$ cat src/rtl/oddr141_tx_ctrl.sv
// Sequencer and word source for a 14:1 DDR output gearbox: reset/sync sequence,
// training pattern, then user words, with a programmable bit-slip across word boundaries.
module oddr141_tx_ctrl #(
    parameter int unsigned GB_RST_CYCLES = 4,
    parameter int unsigned SYNC_CYCLES   = 8,
    parameter int unsigned TRAIN_WORDS   = 64,
    parameter logic [13:0] TRAIN_PATTERN = 14'h3F80,
    parameter logic [13:0] IDLE_PATTERN  = 14'h0000
) (
    input  logic        SCLK,
    input  logic        RST,
    input  logic        en,
    input  logic        train_req,
    input  logic        slip,
    input  logic [13:0] s_data,
    input  logic        s_valid,
    output logic        s_ready,
    output logic        GB_RST,
    output logic [13:0] DOUT,
    output logic [1:0]  state,
    output logic        train_done,
    output logic [3:0]  slip_offset
);

    typedef enum logic [1:0] {
        ST_RESET_HOLD = 2'd0,
        ST_SYNC       = 2'd1,
        ST_TRAIN      = 2'd2,
        ST_DATA       = 2'd3
    } state_t;

    localparam logic [15:0] GB_LAST    = 16'(GB_RST_CYCLES - 1);
    localparam logic [15:0] SYNC_LAST  = 16'(SYNC_CYCLES - 1);
    localparam logic [15:0] TRAIN_LAST = 16'(TRAIN_WORDS - 1);

    state_t      state_q, state_d;
    logic [15:0] cnt_q, cnt_d;
    logic [13:0] prev_q, prev_d;
    logic [13:0] dout_q, dout_d;
    logic [3:0]  slip_q, slip_d;
    logic [13:0] cur;
    logic [27:0] win;

    always_comb begin
        state_d = state_q;
        cnt_d   = cnt_q;
        slip_d  = slip_q;
        cur     = IDLE_PATTERN;

        case (state_q)
            ST_RESET_HOLD: begin
                if (cnt_q == GB_LAST) begin
                    state_d = ST_SYNC;
                    cnt_d   = '0;
                end else begin
                    cnt_d = cnt_q + 16'd1;
                end
            end
            ST_SYNC: begin
                if (cnt_q == SYNC_LAST) begin
                    state_d = ST_TRAIN;
                    cnt_d   = '0;
                end else begin
                    cnt_d = cnt_q + 16'd1;
                end
            end
            ST_TRAIN: begin
                cur = TRAIN_PATTERN;
                if (cnt_q == TRAIN_LAST) begin
                    state_d = ST_DATA;
                    cnt_d   = '0;
                end else begin
                    cnt_d = cnt_q + 16'd1;
                end
            end
            default: begin
                if (s_valid) cur = s_data;
                if (train_req) begin
                    state_d = ST_TRAIN;
                    cnt_d   = '0;
                end
            end
        endcase

        if ((state_q == ST_TRAIN || state_q == ST_DATA) && slip)
            slip_d = (slip_q == 4'd13) ? 4'd0 : slip_q + 4'd1;

        // Shifting {cur, prev} left by k and taking the top half selects W[27-k -: 14].
        win    = {cur, prev_q} << slip_q;
        dout_d = win[27:14];
        prev_d = cur;

        if (state_q == ST_RESET_HOLD) begin
            dout_d = IDLE_PATTERN;
            prev_d = IDLE_PATTERN;
        end

        if (!en) begin
            state_d = ST_RESET_HOLD;
            cnt_d   = '0;
            slip_d  = '0;
            dout_d  = IDLE_PATTERN;
            prev_d  = IDLE_PATTERN;
        end
    end

    always_ff @(posedge SCLK) begin
        if (RST) begin
            state_q <= ST_RESET_HOLD;
            cnt_q   <= '0;
            prev_q  <= IDLE_PATTERN;
            dout_q  <= IDLE_PATTERN;
            slip_q  <= '0;
        end else begin
            state_q <= state_d;
            cnt_q   <= cnt_d;
            prev_q  <= prev_d;
            dout_q  <= dout_d;
            slip_q  <= slip_d;
        end
    end

    assign s_ready     = (state_q == ST_DATA);
    assign train_done  = (state_q == ST_DATA);
    assign GB_RST      = (state_q == ST_RESET_HOLD);
    assign state       = state_q;
    assign DOUT        = dout_q;
    assign slip_offset = slip_q;

endmodule

$ cat config.mk
export PLATFORM = ihp-sg13g2
export DESIGN_NAME = oddr141_tx_ctrl
export DESIGN_NICKNAME = d
export VERILOG_FILES = /design/src/rtl/oddr141_tx_ctrl.sv
export SDC_FILE = /design/constraint.sdc
export NUM_CORES = 1
export LEC_CHECK = 0
export CAP_MARGIN = 10
export CORE_ASPECT_RATIO = 0.9
export CORE_MARGIN = 20
export CORE_UTILIZATION = 35
export DETAILED_ROUTE_END_ITERATION = 8
export DONT_BUFFER_PORTS = 1
export GPL_TIMING_DRIVEN = 0
export SLEW_MARGIN = 25
export SYNTH_ARGS = -nofsm -noshare
export SYNTH_HDL_FRONTEND = slang
export SYNTH_SLANG_ARGS = --single-unit
$ cat constraint.sdc
create_clock -name SCLK -period 2.45 [get_ports SCLK]
set_input_delay 0.49 -clock SCLK [delete_from_list [all_inputs] [get_ports SCLK]]
set_output_delay 0.49 -clock SCLK [all_outputs]
set_load 0.01 [all_outputs]
==> out/metrics.cfg <==
[outcome]
status=finished, final reports clean

[sta]
final-hold-violation-count=0
fanout_violations=0
fmax_ghz=0.574
period_minus_slack_ns=1.74
hold_slack_ns=0.333
tightest_slew_ns=0.264
fin_skew_ns=0.00403
timing.setup.tns_ns=0
rsz0062_at_grt=false
slew_headroom=0.895
drv_slew=0
fin_crit_sh=0.712
setup_viol=0

[clocking]
max-clock-path-buffers=2
cts_max_level=3
holdBufCountCts=0
cts_root_buffer=buf_8
postCtsSetupBuffers=0
worstSkewPairLatency_ns=0.18
clk_pin_slew_ns=0.03
cts_tree=built
numCtsBuffers=9
cts_resized=0
cts_sinks=50

[synth]
syn_inst=398
ys_seq_elements=50
synth_flop_cell=dfrbpq_1
ys_types=36
syn_avg_cell_area_um2=15.7
synthesis.area_um2=6260
yosysWarnings=1
synth_seq_area_share=0.391

[critical_path]
worstPathArrival_ns=1.76
cp.buffers_inverters=5
path_cells=buf_8 > buf_8 > buf_1 > buf_2 > buf_1 > nand4_1 > nand2_1 > nor3_1 > nor4_1
cp_slowest_stage_delay_ns=0.25
critical_path_class=register to register
critPathLaunchType=register
path_max_fanout=8
worst_setup_path_end_kind=register
required_ns=2.47
worst_path_max_delay_cell=dfrbpq_1
crit_family=buffers and inverters

[floorplan]
initial_core_util=0.368
fp.coreArea_um2=17000
dieArea_um2=30200
rows=32
die_w_um=181
tap-cell-count=0
die_y_um=167
ios=43

[layout]
finalNonFillerCells=484
antenna_cells=0
drive_gt1_frac=0.0826
final_nets=500
design_area_um2=7020
fill_cells=1073
area_delta_synth_final_pct=12.1
most-common-layout-cells=dfrbpq_1, tiehi, nor2_1, mux2_1, buf_1

[global_route]
overflow=0
grt_max_degree=9
antenna_found_initial=0
grt_first_pass_wirelength_um=20800
grt_usage=0.0603
grt_pass1_vias=3125

[drt]
wl_um=13500
drtPass1Iterations=4
initialDrtViolationCount=366
vias_per_cell=6.52
ant_nets=0
drc=0
wl_per_cell_um=27.9
vias=3157

[pwr]
p_per_area_nw_per_um2=233
total_power_mw=1.63
p_leak_nw=649
peakVddDrop_uv=6190

[place]
place_hpwl_um=10800
dpl.cell_count=469
io_buffers=0
place_congestion=0.546
place_area_um2=6780

[flow_run]
maxCapViolCount=0

[min_path]
holdCritPathClass=register to register

[path summary, 6_finish.rpt]
path,depth (start not counted),slack [ns],from,end
worst max-delay path,9,0.71,slip_offset[0],DOUT[13]
worst max register to register,9,0.71,slip_offset[0],DOUT[13]
worst min-delay path,2,0.33,cnt_q[1],cnt_q[1]
worst min register to register,2,0.33,cnt_q[1],cnt_q[1]
[flip-flops by register name, summed over array words and instances, names as in the netlist]
register / flops
DOUT: 14
cnt_q: 16
prev_q: 14
slip_offset: 4
state: 2
[Yosys cell counts (all sizes together) (7+ instances only)]
cell type | count | share of area
dfrbpq | 50 | 0.39
nor2 | 45 | 0.055
mux2 | 39 | 0.11
nand2 | 36 | 0.042
a21oi | 34 | 0.050
buf | 32 | 0.055
o21ai | 26 | 0.038
and2 | 18 | 0.026
inv | 16 | 0.015
nand3 | 16 | 0.023
nor3 | 12 | 0.022
nand4 | 11 | 0.019
nand2b | 10 | 0.014
a221oi | 8 | 0.019
mux4 | 8 | 0.049
nor2b | 7 | 0.010
[cells by family after synthesis]
logic type / share of synthesized area
other: 0.00116
xor gates and xnor gates: 0.00232
AOI/OAI and AO/OA: 0.125
DFF: 0.391
buffers and inverters: 0.0695
and+or+nand+nor: 0.249
muxes: 0.162
[worst min-delay path, delay by kind of cell (launching register included)]
kind	cells	cell delay, ns
AO/OA/AOI/OAI	2	0.10
flip-flops	1	0.20
[power breakdown]
part / internal (mW) / switching (mW)
Sequential: 1.11 / 0.00108
Clock: 0.278 / 0.210
Combinational: 0.0117 / 0.0255
[layout make-up]
type                    count  area, um2  share of cell area
inverters                  16       92.5              0.0132
multi-input cells         299       3370               0.480
clock buffers               9        212              0.0302
tie cells                  50        363              0.0517
plain buffers              32        343              0.0488
flip-flops and latches     50       2450               0.349
repair buffers             22        160              0.0227
clock inverters             6       32.7             0.00465
[routing by layer]
| layer | global-route usage | share of wire | up-vias | wire length [um] |
|---|---|---|---|---|
| Metal5 | 0 | 0.0034 | - | 46 |
| Metal2 | 0.145 | 0.48 | 1446 | 6460 |
| Metal3 | 0.101 | 0.47 | 140 | 6340 |
| Metal4 | 0.000446 | 0.049 | 4 | 658 |
| Metal1 | - | - | 1567 | - |
[metrics by stage]
stage / worst slack (ns) / util
after floorplan: 1.16 / -
after global placement: 0.934 / 0.389
after detailed placement: 0.724 / 0.398
after CTS: 0.704 / 0.413
after global routing: 0.581 / 0.413
final: 0.706 / 0.413
Note: power is estimated with default switching activity, not from simulation.
